===== src/rtl/block_xfer_ctrl.sv =====
// block_xfer_ctrl: pipelined block copy between primary and secondary RAM.
// Moves len consecutive words (one per clock) in the direction given by dir.
//
// Ports:
//   clk, rst          clock, asynchronous active-high reset
//   start, dir, len   transfer request, direction (1 = load), word count
//   p_base, s_base    first primary / secondary address of the block
//   p_q, s_q          RAM read data (1-cycle latency)
//   p_addr/p_data/p_we  primary RAM port
//   s_addr/s_data/s_we  secondary RAM port
//   busy, done        transfer in progress, one-cycle completion pulse
//   checksum          (only with XFER_CHECKSUM_EN) sum of written words
//
// Optional feature macro: XFER_CHECKSUM_EN.

module block_xfer_ctrl #(
   parameter int DATA_W   = 16,
   parameter int P_ADDR_W = 16,
   parameter int S_ADDR_W = 15,
   parameter int LEN_W    = 8
) (
   input  logic                clk,
   input  logic                rst,
   input  logic                start,
   input  logic                dir,
   input  logic [LEN_W-1:0]    len,
   input  logic [P_ADDR_W-1:0] p_base,
   input  logic [S_ADDR_W-1:0] s_base,
   input  logic [DATA_W-1:0]   p_q,
   input  logic [DATA_W-1:0]   s_q,
   output logic [P_ADDR_W-1:0] p_addr,
   output logic [DATA_W-1:0]   p_data,
   output logic                p_we,
   output logic [S_ADDR_W-1:0] s_addr,
   output logic [DATA_W-1:0]   s_data,
   output logic                s_we,
`ifdef XFER_CHECKSUM_EN
   output logic [DATA_W-1:0]   checksum,
`endif
   output logic                busy,
   output logic                done
);

   localparam logic [1:0] ST_IDLE  = 2'd0;
   localparam logic [1:0] ST_RUN   = 2'd1;
   localparam logic [1:0] ST_FLUSH = 2'd2;
   localparam logic [1:0] ST_DONE  = 2'd3;

   // ------------------------------------------------------------
   // State and latched request
   // ------------------------------------------------------------
   logic [1:0]          r_state;
   logic                r_dir;
   logic [LEN_W-1:0]    r_len;
   logic [P_ADDR_W-1:0] r_p_base;
   logic [S_ADDR_W-1:0] r_s_base;
   logic [LEN_W-1:0]    r_rd_idx;
   logic [LEN_W-1:0]    r_wr_idx;

   // Registered outputs
   logic [P_ADDR_W-1:0] r_p_addr;
   logic [S_ADDR_W-1:0] r_s_addr;
   logic                r_p_we;
   logic                r_s_we;
   logic                r_busy;
   logic                r_done;

   // Next-state values
   logic [1:0]          w_state_nx;
   logic [LEN_W-1:0]    w_rd_idx_nx;
   logic [LEN_W-1:0]    w_wr_idx_nx;
   logic [P_ADDR_W-1:0] w_p_addr_nx;
   logic [S_ADDR_W-1:0] w_s_addr_nx;
   logic                w_p_we_nx;
   logic                w_s_we_nx;
   logic                w_busy_nx;
   logic                w_done_nx;

   logic                w_accept;
   logic                w_wr_act;
   logic                w_rd_last;
   logic [LEN_W-1:0]    w_rd_inc;
   logic [LEN_W-1:0]    w_wr_next;

   // ------------------------------------------------------------
   // Address helpers: offsets wrap modulo the address width
   // ------------------------------------------------------------
   function automatic logic [P_ADDR_W-1:0] f_p_off(
      input logic [P_ADDR_W-1:0] b,
      input logic [LEN_W-1:0]    i
   );
      return b + P_ADDR_W'(i);
   endfunction

   function automatic logic [S_ADDR_W-1:0] f_s_off(
      input logic [S_ADDR_W-1:0] b,
      input logic [LEN_W-1:0]    i
   );
      return b + S_ADDR_W'(i);
   endfunction

   assign w_accept  = (r_state == ST_IDLE) && start;
   assign w_wr_act  = r_p_we | r_s_we;
   assign w_rd_last = (r_rd_idx == (r_len - LEN_W'(1)));
   assign w_rd_inc  = r_rd_idx + LEN_W'(1);

   // The first write of a block uses index 0; later ones step by one.
   assign w_wr_next = w_wr_act ? (r_wr_idx + LEN_W'(1)) : '0;

   // ------------------------------------------------------------
   // Next-state logic
   // ------------------------------------------------------------
   always_comb begin
      w_state_nx  = r_state;
      w_rd_idx_nx = r_rd_idx;
      w_wr_idx_nx = r_wr_idx;
      w_p_addr_nx = r_p_addr;
      w_s_addr_nx = r_s_addr;
      w_p_we_nx   = 1'b0;
      w_s_we_nx   = 1'b0;
      w_busy_nx   = r_busy;
      w_done_nx   = 1'b0;

      unique case (r_state)
         ST_IDLE: begin
            if (start) begin
               w_rd_idx_nx = '0;
               w_wr_idx_nx = '0;
               // Source issues read 0 at its base; the other side
               // parks at its base until the first write.
               w_p_addr_nx = p_base;
               w_s_addr_nx = s_base;
               if (len != '0) begin
                  w_state_nx = ST_RUN;
                  w_busy_nx  = 1'b1;
               end else begin
                  w_state_nx = ST_DONE;
                  w_done_nx  = 1'b1;
               end
            end
         end

         ST_RUN: begin
            // The read issued now returns next cycle and is written then.
            w_wr_idx_nx = w_wr_next;
            if (r_dir) begin
               w_p_we_nx   = 1'b1;
               w_p_addr_nx = f_p_off(r_p_base, w_wr_next);
               if (!w_rd_last) begin
                  w_s_addr_nx = f_s_off(r_s_base, w_rd_inc);
               end
            end else begin
               w_s_we_nx   = 1'b1;
               w_s_addr_nx = f_s_off(r_s_base, w_wr_next);
               if (!w_rd_last) begin
                  w_p_addr_nx = f_p_off(r_p_base, w_rd_inc);
               end
            end
            if (w_rd_last) begin
               w_state_nx = ST_FLUSH;
            end else begin
               w_rd_idx_nx = w_rd_inc;
            end
         end

         ST_FLUSH: begin
            // Last write is on the bus this cycle.
            w_state_nx = ST_DONE;
            w_busy_nx  = 1'b0;
            w_done_nx  = 1'b1;
         end

         ST_DONE: begin
            w_state_nx = ST_IDLE;
         end

         default: begin
            w_state_nx = ST_IDLE;
            w_busy_nx  = 1'b0;
         end
      endcase
   end

   // ------------------------------------------------------------
   // Registers
   // ------------------------------------------------------------
   always_ff @(posedge clk or posedge rst) begin
      if (rst) begin
         r_state  <= ST_IDLE;
         r_dir    <= 1'b0;
         r_len    <= '0;
         r_p_base <= '0;
         r_s_base <= '0;
         r_rd_idx <= '0;
         r_wr_idx <= '0;
         r_p_addr <= '0;
         r_s_addr <= '0;
         r_p_we   <= 1'b0;
         r_s_we   <= 1'b0;
         r_busy   <= 1'b0;
         r_done   <= 1'b0;
      end else begin
         r_state  <= w_state_nx;
         r_rd_idx <= w_rd_idx_nx;
         r_wr_idx <= w_wr_idx_nx;
         r_p_addr <= w_p_addr_nx;
         r_s_addr <= w_s_addr_nx;
         r_p_we   <= w_p_we_nx;
         r_s_we   <= w_s_we_nx;
         r_busy   <= w_busy_nx;
         r_done   <= w_done_nx;
         if (w_accept) begin
            r_dir    <= dir;
            r_len    <= len;
            r_p_base <= p_base;
            r_s_base <= s_base;
         end
      end
   end

   // ------------------------------------------------------------
   // Outputs
   // ------------------------------------------------------------
   assign p_addr = r_p_addr;
   assign s_addr = r_s_addr;
   assign p_we   = r_p_we;
   assign s_we   = r_s_we;
   assign busy   = r_busy;
   assign done   = r_done;

   // Write data passes straight from the opposite RAM's read port.
   assign p_data = s_q;
   assign s_data = p_q;

`ifdef XFER_CHECKSUM_EN
   logic [DATA_W-1:0] r_cs;
   logic [DATA_W-1:0] w_wdata;

   assign w_wdata = r_dir ? s_q : p_q;

   always_ff @(posedge clk or posedge rst) begin
      if (rst) begin
         r_cs <= '0;
      end else if (w_accept) begin
         r_cs <= '0;
      end else if (w_wr_act) begin
         r_cs <= r_cs + w_wdata;
      end
   end

   assign checksum = r_cs;
`endif

endmodule

===== config.mk =====
export PLATFORM = ihp-sg13g2
export DESIGN_NAME = block_xfer_ctrl
export DESIGN_NICKNAME = d
export VERILOG_FILES = /design/src/rtl/block_xfer_ctrl.sv
export SDC_FILE = /design/constraint.sdc
export NUM_CORES = 1
export LEC_CHECK = 0
export BUFFER_PORTS_ARGS = -buffer_cell sg13g2_buf_2
export CAP_MARGIN = 25
export CORE_MARGIN = 24
export CORE_UTILIZATION = 57
export CTS_BUF_LIST = sg13g2_buf_4
export DETAILED_ROUTE_END_ITERATION = 12
export MAX_ROUTING_LAYER = Metal4
export PLACE_DENSITY = 0.84
export SYNTH_ARGS = -nofsm -noshare
export SYNTH_HDL_FRONTEND = slang
export SYNTH_SLANG_ARGS = --single-unit

===== constraint.sdc =====
create_clock -name clk -period 2.5 [get_ports clk]
set_input_delay 0.125 -clock clk [delete_from_list [all_inputs] [get_ports clk]]
set_output_delay 0.125 -clock clk [all_outputs]
set_load 0.005 [all_outputs]

* After elaboration in Yosys (flattened, before gate mapping)
Cells that the tools add are included. W data, S select, Z words.
Operators by class: $add $sub $neg 7, equal/unequal tests 10, multiplexer cells 27, bitwise operators 1, reductions and logical operators 11
Operators with widths (count):
- $mux W16 | 3
- $mux W15 | 3
- $add A16 B8 Y16 | 2
- $pmux W16 S2 | 1
- $pmux W8 S2 | 2
- $add A15 B8 Y15 | 2
- $pmux W15 S2 | 1
- $mux W8 | 3
- $add A8 B1 Y8 const B | 2
- $reduce_and A3 Y1 | 4
- $eq A8 B8 Y1 | 1
- $mux W1 | 8
- $pmux W2 S4 | 1
- $reduce_bool A8 Y1 | 1
- $sub A8 B1 Y8 const B | 1
- $mux W2 | 3
- $ne A2 B2 Y1 const B | 3
- $ne A3 B3 Y1 const B | 2
- $eq A2 B2 Y1 const B | 2
- $pmux W1 S2 | 2
- $reduce_and A2 Y1 | 2
- $reduce_bool A2 Y1 | 2
- $eq A2 B1 Y1 const B | 1
- $logic_not A2 Y1 | 1
- 3 further kinds | 3
Word-level totals: flip-flop bits (word level) 93, input bits 75, output and inout port bits 67, logic and storage cells 69

* Logic depth before layout (Yosys ltp)
Gate-level depths: netlist of the first run.
depth in word-level cells 5, gate-level depth with buffers 14, mapped depth without buffers 10

* Worst setup path after synthesis of the first run
Ideal clock, no wire load.
path type reg2reg, start register r_rd_idx[1], end register r_p_addr[15], in the netlist p_addr[15], setup time 0.122 ns, data arrival time 1.764 ns, path slack 0.615 ns, cell stages (with the launch flop) 12, buffers on the path 1, clock period less this slack 1.885 ns, cells stage by stage dfrbpq_1 -> buf_16 -> xor2_1 -> nand2_2 -> a221oi_1 -> nand2b_2 -> nand4_1 -> nand4_1 -> a221oi_1 -> o21ai_1 -> or4_1 -> nand4_1
On the way: cells in the longest elaborated chain, start to end 5, elaborated cells between the ends (all ways) 8, those cells by class add/sub (2); eq/ne (2); mux (3); reduce/logical (1)
Ends and longest elaborated chain:
- from (decl) | RTL line 57 | logic [LEN_W-1:0] r_rd_idx;
- from (signal assigned) | RTL line 204 | r_rd_idx <= w_rd_idx_nx;
- $add A8 B1 Y8 | RTL line 105 | assign w_rd_inc = r_rd_idx + LEN_W'(1);
- $add A16 B8 Y16 | RTL line 92 | return b + P_ADDR_W'(i);
- $mux W16 | RTL line 155 | if (!w_rd_last) begin
- $mux W16 | RTL line 146 | if (r_dir) begin
- $pmux W16 S2 | RTL line 124 | unique case (r_state)
- to (signal assigned) | RTL line 206 | r_p_addr <= w_p_addr_nx;
- to (decl) | RTL line 61 | logic [P_ADDR_W-1:0] r_p_addr;
Parallel ways exist; a longest one is shown, timed or not. The select of a mux whose other input is x is not followed. A chain may end at the register's enable or synchronous reset.

* Final worst setup path of the first run
start register r_rd_idx[2], end register r_s_addr[7], in the netlist s_addr[7]
On the way: cells in the longest elaborated chain, start to end 5, elaborated cells between the ends (all ways) 8, those cells by class add/sub (2); eq/ne (2); mux (3); reduce/logical (1)
Ends and longest elaborated chain:
- $add A8 B1 Y8 | RTL line 105
- $add A15 B8 Y15 | RTL line 99 | return b + S_ADDR_W'(i);
- $mux W15 | RTL line 149 | if (!w_rd_last) begin
- $mux W15 | RTL line 146
- $pmux W15 S2 | RTL line 124
- to (signal assigned) | RTL line 207 | r_s_addr <= w_s_addr_nx;
- to (decl) | RTL line 62 | logic [S_ADDR_W-1:0] r_s_addr;
Parallel ways exist; a longest one is shown, timed or not. The select of a mux whose other input is x is not followed.

==> impl_metrics.tcl, run 1 <==
set metrics [dict create \
    timing_worst_slew_pin_value_ps 368 \
    finalHoldViolCount 0 \
    cts_root_buf "sg13g2_buf_4" \
    failed_checks "fanout limit" \
    post-route-worst-setup-slack_ps 139 \
    placedInstanceArea_um2 11000 \
    maximum_clock_insertion_buffer_count 2 \
    peakVddDrop_uv 8830 \
    synth_top_area_share_pct 42.8 \
    design.die.area_um2 34100 \
    initial_antenna_violation_count 0 \
    detail_route.drc_violations 0 \
    synth_largest_area_cell "sg13g2_dfrbpq_1" \
    worstSetupPathType "reg2reg" \
    max_slew_violation_total_from_the_final_report 0 \
    worst_clock_skew_ps 10.5 \
    rsz0062_at_grt "no" \
    core_um2 18000 \
    outcome "finished with violations" \
    worst-endpoint-arrival_ps 2530 \
    ctsResizeCount 0 \
    cts_max_level 4 \
    finalSetupViolCount 0 \
    metal4_length_um 1200 \
    finalCritPeriodShare_pct 94.5 \
    initial_core_util_pct 59.1 \
    power.leakage_uw 0.473 \
    grt_util_all_layers_pct 11.8 \
    rows 35 \
    timing.setup.tns_ps 0 \
    die_h_um 185 \
    num_antenna_cells 0 \
    cts_num_sinks 93 \
    well_tap_count 0 \
    place_worst_setup_slack_ps 234 \
    route.top_layer_used "Metal4" \
    final_util_pct 64.3 \
    cell_pwr_density_nw_per_um2 626 \
    layout.cell_area.non_filler_um2 11600 \
    max_clock_freq_mhz 423 \
    synth.lib_cells_used.distinct 36 \
    worstSetupEndpointType "register" \
    yosys_register_bits 93 \
    detail_route.wirelength.metal2_um 11100 \
    cap_viol_max_count 0 \
    tritoncts.num_buffers 17 \
    worst_slew_margin_rel_pct 85.3 \
    tritoncts "built" \
    yosys_warnings 1 \
    syn2layout_area_growth_pct 8.75 \
    route.vias.total 5427 \
    globalRoute.totalOverflow 0 \
    worst_ep_required_time_ps 2670 \
    post_route_cells_drive_above_1_share_pct 13.3 \
    grt_pass1_vias 5210 \
    peak_fanout_along_the_critical_path 7 \
    drt_first_iter_violations 300 \
    cts_hold_buf 12 \
    synth.net_count 782 \
    place.port_buffers 77 \
    wl_metal3_um 9470 \
    routed_wire_length_per_instance_um 27.4 \
    synth_area_per_inst_um2 15.1 \
    clk_pin_slew_worst_paths_ps 50 \
    design.final.nets 871 \
    drt-vias-per-instance 6.81 \
    synth-seq-area-share_pct 42.8 \
    largest_net_degree_at_the_start_of_global_routing 17 \
    post_synth_inst_count 707 \
    postCtsSetupBuffers 0 \
    synthesis.area_um2 10700 \
    netlist_top_cells_area "sg13g2_dfrbpq_1 43%, sg13g2_o21ai_1 6.3%, sg13g2_nand2_1 5.0%" \
    clk-insertion-delay-late_ps 290 \
    antenna_violating_nets_post_route 0 \
    hpwl_um 17400 \
    dieWidth_um 185 \
    fanout_violations 1 \
    totalWireLength_um 21800 \
    grt_pass1_wl_um 33800 \
    filler_instances 887 \
    layout_min_cycle_time_ps 2360 \
    place.gp.congestion 0.636 \
    hold_path.class "in2reg" \
    design.portCount 142 \
    setup_crit_start_kind "register" \
    dr.pass1.iters 5 \
]
final cells by class:
type | count | area, µm² | area share [%]
multi-input combinational | 502 | 5190 | 44.8
clock inverter | 3 | 16.3 | 0.141
inverter | 35 | 194 | 1.68
clock buffer | 17 | 247 | 2.13
timing repair buffer | 147 | 1380 | 11.9
sequential | 93 | 4560 | 39.3
layer usage:
layer / global-route usage [%] / up-vias
Metal4: 0.305 / 0
Metal5: - / -
Metal3: 13.1 / 238
Metal2: 21.6 / 2521
Metal1: - / 2668
cell usage in the layout, fill, tap and decap left out, types with 19 or more instances in the layout:
master                 n
sg13g2_nand2b_1       19
sg13g2_inv_1          36
sg13g2_buf_1          50
sg13g2_mux2_1         29
sg13g2_nand2_1        74
sg13g2_dfrbpq_1       93
sg13g2_a22oi_1        31
sg13g2_nor2_1         41
sg13g2_o21ai_1        74
sg13g2_buf_2          78
sg13g2_nand4_1        19
sg13g2_nand3_1        30
sg13g2_dlygate4sd3_1  19
sg13g2_a21oi_1        32
sg13g2_xnor2_1        26
final timing paths:
path                       slack (ps)     endpoint  cells past startpoint        start
max                               140    s_addr[7]                     10  r_rd_idx[2]
min                                20     r_len[5]                      3       len[5]
max reg2reg                       140    s_addr[7]                     10  r_rd_idx[2]
min reg2reg                       280    s_addr[3]                      2    s_addr[3]
max in group asynchronous        1600  r_wr_idx[4]                      5          rst
min in group asynchronous         140   s_addr[11]                      2          rst
kinds of logic after synthesis:
| group | after synthesis | synth area share [%] |
|---|---|---|
| AO/OA/AOI/OAI | 164 | 15.6 |
| XOR/XNOR | 39 | 5.31 |
| flip-flops | 93 | 42.8 |
| buffers and inverters | 112 | 8.50 |
| AND/OR/NAND/NOR | 270 | 22.9 |
| multiplexers | 29 | 4.94 |
worst max-delay path, stage by stage, from the launching register on:
cell and delay (ps):
sg13g2_dfrbpq_1 270, sg13g2_nand4_1 310, sg13g2_nor3_1 200, sg13g2_o21ai_1 170, sg13g2_a21oi_1 240, sg13g2_nor2_1 120
sg13g2_a21o_1 150, sg13g2_nor4_1 310, sg13g2_o21ai_1 120, sg13g2_a221oi_1 200, sg13g2_a21o_1 150
synthesized netlist by cell type:
cell type	instances
sg13g2_a21o_1	16
sg13g2_a21oi_1	32
sg13g2_a221oi_1	11
sg13g2_a22oi_1	31
sg13g2_and2_1	17
sg13g2_and3_1	10
sg13g2_and4_1	5
sg13g2_buf_1	64
sg13g2_buf_16	1
sg13g2_buf_2	5
sg13g2_buf_4	1
sg13g2_buf_8	6
sg13g2_dfrbpq_1	93
sg13g2_inv_1	33
sg13g2_inv_2	2
sg13g2_mux2_1	29
sg13g2_nand2_1	74
sg13g2_nand2_2	2
sg13g2_nand2b_1	19
sg13g2_nand2b_2	3
sg13g2_nand3_1	30
sg13g2_nand3b_1	8
sg13g2_nand4_1	19
sg13g2_nor2_1	41
sg13g2_nor2_2	1
sg13g2_nor2b_1	7
sg13g2_nor3_1	10
sg13g2_nor4_1	3
sg13g2_o21ai_1	74
sg13g2_or2_1	10
sg13g2_or2_2	2
sg13g2_or3_1	4
sg13g2_or3_2	1
sg13g2_or4_1	4
sg13g2_xnor2_1	26
sg13g2_xor2_1	13
state kept, by name (all words and copies together), names as in the netlist:
register and count:
s_addr 15, p_we 1, r_wr_idx 8, p_addr 16, r_state 2, r_rd_idx 8, r_p_base 16, r_dir 1
done 1, busy 1, r_len 8, r_s_base 15, s_we 1
report_power, final:
part / internal (µW) / switching [µW]
combinational: 1470 / 1790
clock: 252 / 328
sequential: 3040 / 380
total: 4760 / 2500
per-stage QoR:
| stage | total power [µW] | hold WS (ps) | instances |
|---|---|---|---|
| 2_1_floorplan | 5860 | 221 | 707 |
| 3_3_place_gp | 6480 | 250 | 758 |
| 3_5_place_dp | 6630 | 250 | 758 |
| 4_1_cts | 7240 | 0.763 | 790 |
| 5_1_grt | 7740 | 0.204 | 797 |
| 6_report | 7260 | 22.3 | 797 |
Note: power is estimated with default switching activity, not from simulation.
==> run 2: changes to the inputs <==
- CORE_MARGIN: 24 -> default
- SETUP_SLACK_MARGIN: default -> 0.3
==> run 2 against run 1 <==
The flow still finishes with violations (fanout limit). Combinational power grew 6.4%. Critical endpoint is now s_addr[8]. Non-clock buffer count grew 36. Sequential power is essentially flat. Sequential cell count is the same. Count of clock-buffer cells in the layout is the same. Register-to-register slack gained 250 ps. Critical path depth grew 3. Hold slack lost 3.6 ps.
==> impl_metrics.tcl, run 2 (synthesis results as in run 1) <==
set metrics [dict create \
    outcome "finished with violations" \
    failed_checks "fanout limit" \
    worstPathBufferInverterCount 4 \
    place_worst_setup_slack_ps 149 \
    core_um2 18000 \
    cell_pwr_density_nw_per_um2 624 \
    post_route_cells_drive_above_1_share_pct 16.0 \
    final_common_cell "sg13g2_buf_2" \
    cts_root_buf "sg13g2_buf_4" \
    fanout_violations 1 \
    crit_cells 13 \
    peak_per_stage_delay_on_the_critical_path_ps 240 \
    timing.rr.end "s_addr[8]" \
    worstSetupEndpointType "register" \
    hold_path.class "in2reg" \
    timing.critical_path.mode_cell "sg13g2_buf_2" \
    worst_ep_required_time_ps 2660 \
    largest_net_degree_at_the_start_of_global_routing 17 \
    peak_fanout_along_the_critical_path 8 \
    worstSetupPathType "reg2reg" \
    grt_pass1_wl_um 34100 \
    clk-insertion-delay-late_ps 300 \
    initial_core_util_pct 59.1 \
    power.leakage_uw 0.456 \
    worst_clock_skew_ps 12.0 \
    max_clock_freq_mhz 474 \
    rsz0062_at_grt "no" \
    r2r_start "r_rd_idx[1]" \
    reg2reg_setup_slack_ps 390 \
    critPathTopFamily "compound AO/OA/AOI/OAI gates" \
    crit_path_start "r_rd_idx[1]" \
    design.portCount 142 \
    clk_pin_slew_worst_paths_ps 60 \
    dieWidth_um 172 \
    place.gp.congestion 0.631 \
    design.die.area_um2 29500 \
    grt_pass1_vias 5329 \
    timing.critical_path.slowest_stage_cell "sg13g2_a221oi_1" \
    die_h_um 172 \
    initial_antenna_violation_count 0 \
    grt_util_all_layers_pct 13.7 \
    hpwl_um 16700 \
    finalHoldViolCount 0 \
    cap_viol_max_count 0 \
    tritoncts.num_buffers 17 \
    endpoint "s_addr[8]" \
    dr.pass1.iters 4 \
    well_tap_count 0 \
    place.port_buffers 77 \
    maximum_clock_insertion_buffer_count 2 \
    worst-endpoint-arrival_ps 2270 \
    design.final.nets 907 \
    timing_worst_slew_pin_value_ps 452 \
    totalWireLength_um 22200 \
    tritoncts "built" \
    timing.critical_path.cells "buf_2 -> and4_1 -> a21oi_1 -> o21ai_1 -> buf_1 -> nand2_1 -> a221oi_1 -> or4_1 -> nand4_1 -> buf_2 -> buf_2 -> xnor2_1 -> o21ai_1" \
    routed_wire_length_per_instance_um 26.6 \
    max_slew_violation_total_from_the_final_report 0 \
    num_antenna_cells 0 \
    syn2layout_area_growth_pct 12.2 \
    globalRoute.totalOverflow 0 \
    peakVddDrop_uv 8490 \
    layout_min_cycle_time_ps 2110 \
    route.vias.total 5671 \
    post-route-worst-setup-slack_ps 392 \
    rows 35 \
    finalCritPeriodShare_pct 84.3 \
    worstRegToRegCells 13 \
    drt-vias-per-instance 6.81 \
    detail_route.drc_violations 0 \
    cts_num_sinks 93 \
    timing.setup.tns_ps 0 \
    cts_max_level 4 \
    finalSetupViolCount 0 \
    antenna_violating_nets_post_route 0 \
    setup_crit_start_kind "register" \
    mostFrequentLayoutCells "92 x sg13g2_buf_2, 90 x sg13g2_dfrbpq_1, 74 x sg13g2_o21ai_1, 72 x sg13g2_nand2_1, 69 x sg13g2_buf_1" \
    drt_first_iter_violations 377 \
    worst_slew_margin_rel_pct 82.0 \
]
[run 2: how the worst min path moves through the flow]
stage	from	endpoint	slack (ps)	cells past startpoint
2_1_floorplan	dir	r_dir	220	2
5_1_grt	p_base[14]	r_p_base[14]	1	2
6_report	s_base[2]	r_s_base[2]	20	3
4_1_cts	s_base[2]	r_s_base[2]	2	3
3_3_place_gp	s_q[10]	p_data[10]	250	0
3_5_place_dp	s_q[10]	p_data[10]	250	0
[run 2: where the power goes]
| part | internal [µW] | switching [µW] |
|---|---|---|
| Sequential | 3040 | 373 |
| Clock | 252 | 329 |
| Combinational | 1570 | 1900 |
| Total | 4860 | 2600 |
[run 2: layout make-up]
type                    count  area [µm²]
inverters                  35         194
clock buffers              17         247
flip-flops and latches     93        4560
repair buffers            183        1690
multi-input cells         502        5250
clock inverters             3        16.3
fillers                   878        6080
[run 2: timing repair]
item	4_1_cts	5_1_grt
pin swaps	3	18
endpoints found under the setup margin	9	21
gates resized for setup	0	17
setup buffers	4	29
endpoints found under the hold margin	13	9
hold buffers	13	9
[run 2: metrics by stage]
step	utilization [%]	power, µW	cell area, µm²	instances	hold WS [ps]
final	66.3	7460	12000	833	18.7
after global placement	61.1	6480	11000	758	250
after global routing	66.3	7940	12000	833	1.44
after CTS	63.9	7270	11500	795	1.65
after detailed placement	61.1	6660	11000	758	250
after floorplan	-	5860	10700	707	221
[run 2: worst min-delay path, delay by kind of cell]
| family | cells | cell delay [ps] |
|---|---|---|
| AOI/OAI and AO/OA | 1 | 50 |
| buffers and inverters | 1 | 60 |
| and+or+nand+nor | 1 | 40 |
[run 2: routing by layer]
layer	routed length, µm	share of wire [%]	global-route usage (%)	up-vias
Metal5	0	0	-	-
Metal3	8860	40	14.6	276
Metal4	1440	6.5	0.262	0
Metal2	11900	54	26.1	2651
Metal1	-	-	-	2744
==> run 3: changes to the inputs <==
- clock period: 2.5 -> 2.1 ns (I/O delays scaled with it)
==> run 3 against run 2 <==
The run ends with fanout limit, setup timing unresolved. First-iteration DRC count grew 55%. Critical path type unchanged. Combinational power grew 38%. Wire length grew 20%. Sequential cell count is the same. Largest power group unchanged. Sequential share of layout area shrank 3.7 points. Global-route usage grew 1.8 points.
==> impl_metrics.tcl, run 3 (synthesis results as in run 1) <==
set metrics [dict create \
    cell_pwr_density_nw_per_um2 724 \
    design.portCount 142 \
    worstSetupEndpointType "register" \
    finalSetupViolCount 1 \
    dr.pass1.iters 5 \
    detail_route.drc_violations 0 \
    filler_instances 732 \
    mostFrequentLayoutCells "135 x sg13g2_buf_1, 119 x sg13g2_buf_2, 83 x sg13g2_dfrbpq_1, 74 x sg13g2_o21ai_1, 70 x sg13g2_nand2_1" \
    worst_slew_margin_rel_pct 83.9 \
    routed_wire_length_per_instance_um 27.7 \
    finalHoldViolCount 0 \
    cts_max_level 4 \
    rows 35 \
    grt_pass1_vias 5930 \
    clk-insertion-delay-late_ps 310 \
    outcome "finished with violations" \
    hpwl_um 17500 \
    timing.critical_path.slowest_stage_cell "sg13g2_dfrbpq_2" \
    worst-endpoint-arrival_ps 2290 \
    design.final.nets 1024 \
    worst_ep_required_time_ps 2290 \
    post_route_cells_drive_above_1_share_pct 20.4 \
    place.gp.congestion 0.653 \
    initial_core_util_pct 59.1 \
    num_antenna_cells 0 \
    core_um2 18000 \
    antenna_violating_nets_post_route 0 \
    initial_antenna_violation_count 0 \
    peak_fanout_along_the_critical_path 7 \
    layout.area.seq_um2 4570 \
    post-route-worst-setup-slack_ps -3.70 \
    syn2layout_area_growth_pct 24.7 \
    finalPower_uw 9630 \
    max_slew_violation_total_from_the_final_report 0 \
    layout.cell_area.non_filler_um2 13300 \
    fanout_violations 1 \
    well_tap_count 0 \
    grt_pass1_wl_um 38400 \
    design.die.area_um2 29500 \
    maximum_clock_insertion_buffer_count 2 \
    clk_pin_slew_worst_paths_ps 60 \
    timing.critical_path.cells "and4_2 -> a21oi_2 -> o21ai_1 -> a21oi_2 -> buf_2 -> buf_1 -> buf_1 -> buf_1 -> buf_1 -> buf_1 -> buf_1 -> buf_1 -> buf_1 -> buf_1 -> nor2_2 -> a21oi_2 -> nand3b_1 -> a22oi_1" \
    failed_checks "fanout limit, setup timing" \
    setup_crit_start_kind "register" \
    tritoncts.num_buffers 17 \
    globalRoute.totalOverflow 0 \
    worstSetupPathType "reg2reg" \
    tritoncts "built" \
    totalWireLength_um 26700 \
    rsz0062_at_grt "yes" \
    cts_root_buf "sg13g2_buf_4" \
    place.port_buffers 77 \
    placedInstanceArea_um2 11200 \
    max_clock_freq_mhz 475 \
    area_taken_by_multi_input_logic_gates_um2 5330 \
    largest_net_degree_at_the_start_of_global_routing 17 \
    placedCellCount 781 \
    cap_viol_max_count 0 \
    worst_clock_skew_ps 15.4 \
    drt-vias-per-instance 6.74 \
    layout_min_cycle_time_ps 2100 \
    grt_util_all_layers_pct 15.5 \
    finalCritPeriodShare_pct 100 \
    hold_path.class "in2reg" \
    drt_first_iter_violations 586 \
    peak_per_stage_delay_on_the_critical_path_ps 230 \
    die_h_um 172 \
    route.vias.total 6483 \
    power.leakage_uw 0.407 \
    final_common_cell "sg13g2_buf_1" \
    timing.critical_path.mode_cell "sg13g2_buf_1" \
    timing_worst_slew_pin_value_ps 405 \
    final_cells 962 \
    dieWidth_um 172 \
    peakVddDrop_uv 7350 \
    cts_num_sinks 93 \
]
-- run 3: changes by cell type in the layout (fill, tap and decap cells not counted), sizes merged --
| cell | delta |
|---|---|
| inv | +12 |
| buf | +101 |
| dlygate4sd3 | +16 |
-- run 3: metal layers --
metal   GRT usage, %  vias to the layer above  routed length, µm
Metal2          29.7                     2975              13300
Metal5             -                        -                  0
Metal3          15.5                      511              10100
Metal4          1.29                        0               3270
Metal1             -                     2997                  -
-- run 3: timing repair --
action,4_1_cts,5_1_grt
pin swaps,34,33
hold endpoints to repair,30,10
setup buffers,89,22
resized for setup,27,51
hold buffers,30,8
endpoints found under the setup margin,30,60
-- run 3: path summary, 6_finish.rpt --
kind / depth (start not counted) / from / endpoint / slack (ps)
worst max-delay path: 18 / r_wr_idx[1] / s_addr[5] / -4
worst min-delay path: 2 / p_base[3] / r_p_base[3] / 30
min in group asynchronous: 2 / rst / r_p_base[10] / 50
worst min register to register: 2 / s_addr[4] / s_addr[4] / 290
worst max register to register: 18 / r_wr_idx[1] / s_addr[5] / -4
max in group asynchronous: 5 / rst / s_addr[3] / 1360
-- run 3: area by class of cell --
type	instances	area share [%]
Multi-Input combinational cell	502	40.1
Timing Repair Buffer	300	21.5
Sequential cell	93	34.4
Clock inverter	15	0.614
Clock buffer	17	1.86
Inverter	35	1.47
-- run 3: stage by stage --
stage	TNS, ps	hold slack, ps	worst slack, ps	util [%]
2_1_floorplan	0	201	286	-
3_3_place_gp	0	210	89.5	62.3
3_5_place_dp	-45.6	210	-39.4	62.3
4_1_cts	0	0.180	169	71.2
5_1_grt	-1450	-21.5	-125	73.7
6_report	-3.70	27.0	-3.70	73.7
-- run 3: critical path, delay by kind of cell (launching register included) --
kind	cells	cell delay [ps]
AO/OA/AOI/OAI	5	590
buffers and inverters	10	740
flip-flops	1	230
AND/OR/NAND/NOR	3	420
-- run 3: report_power, final --
part	internal (µW)	total (µW)	switching, µW
clock network	318	755	436
registers	3630	4100	467
logic	2220	4780	2550
total	6170	9630	3460
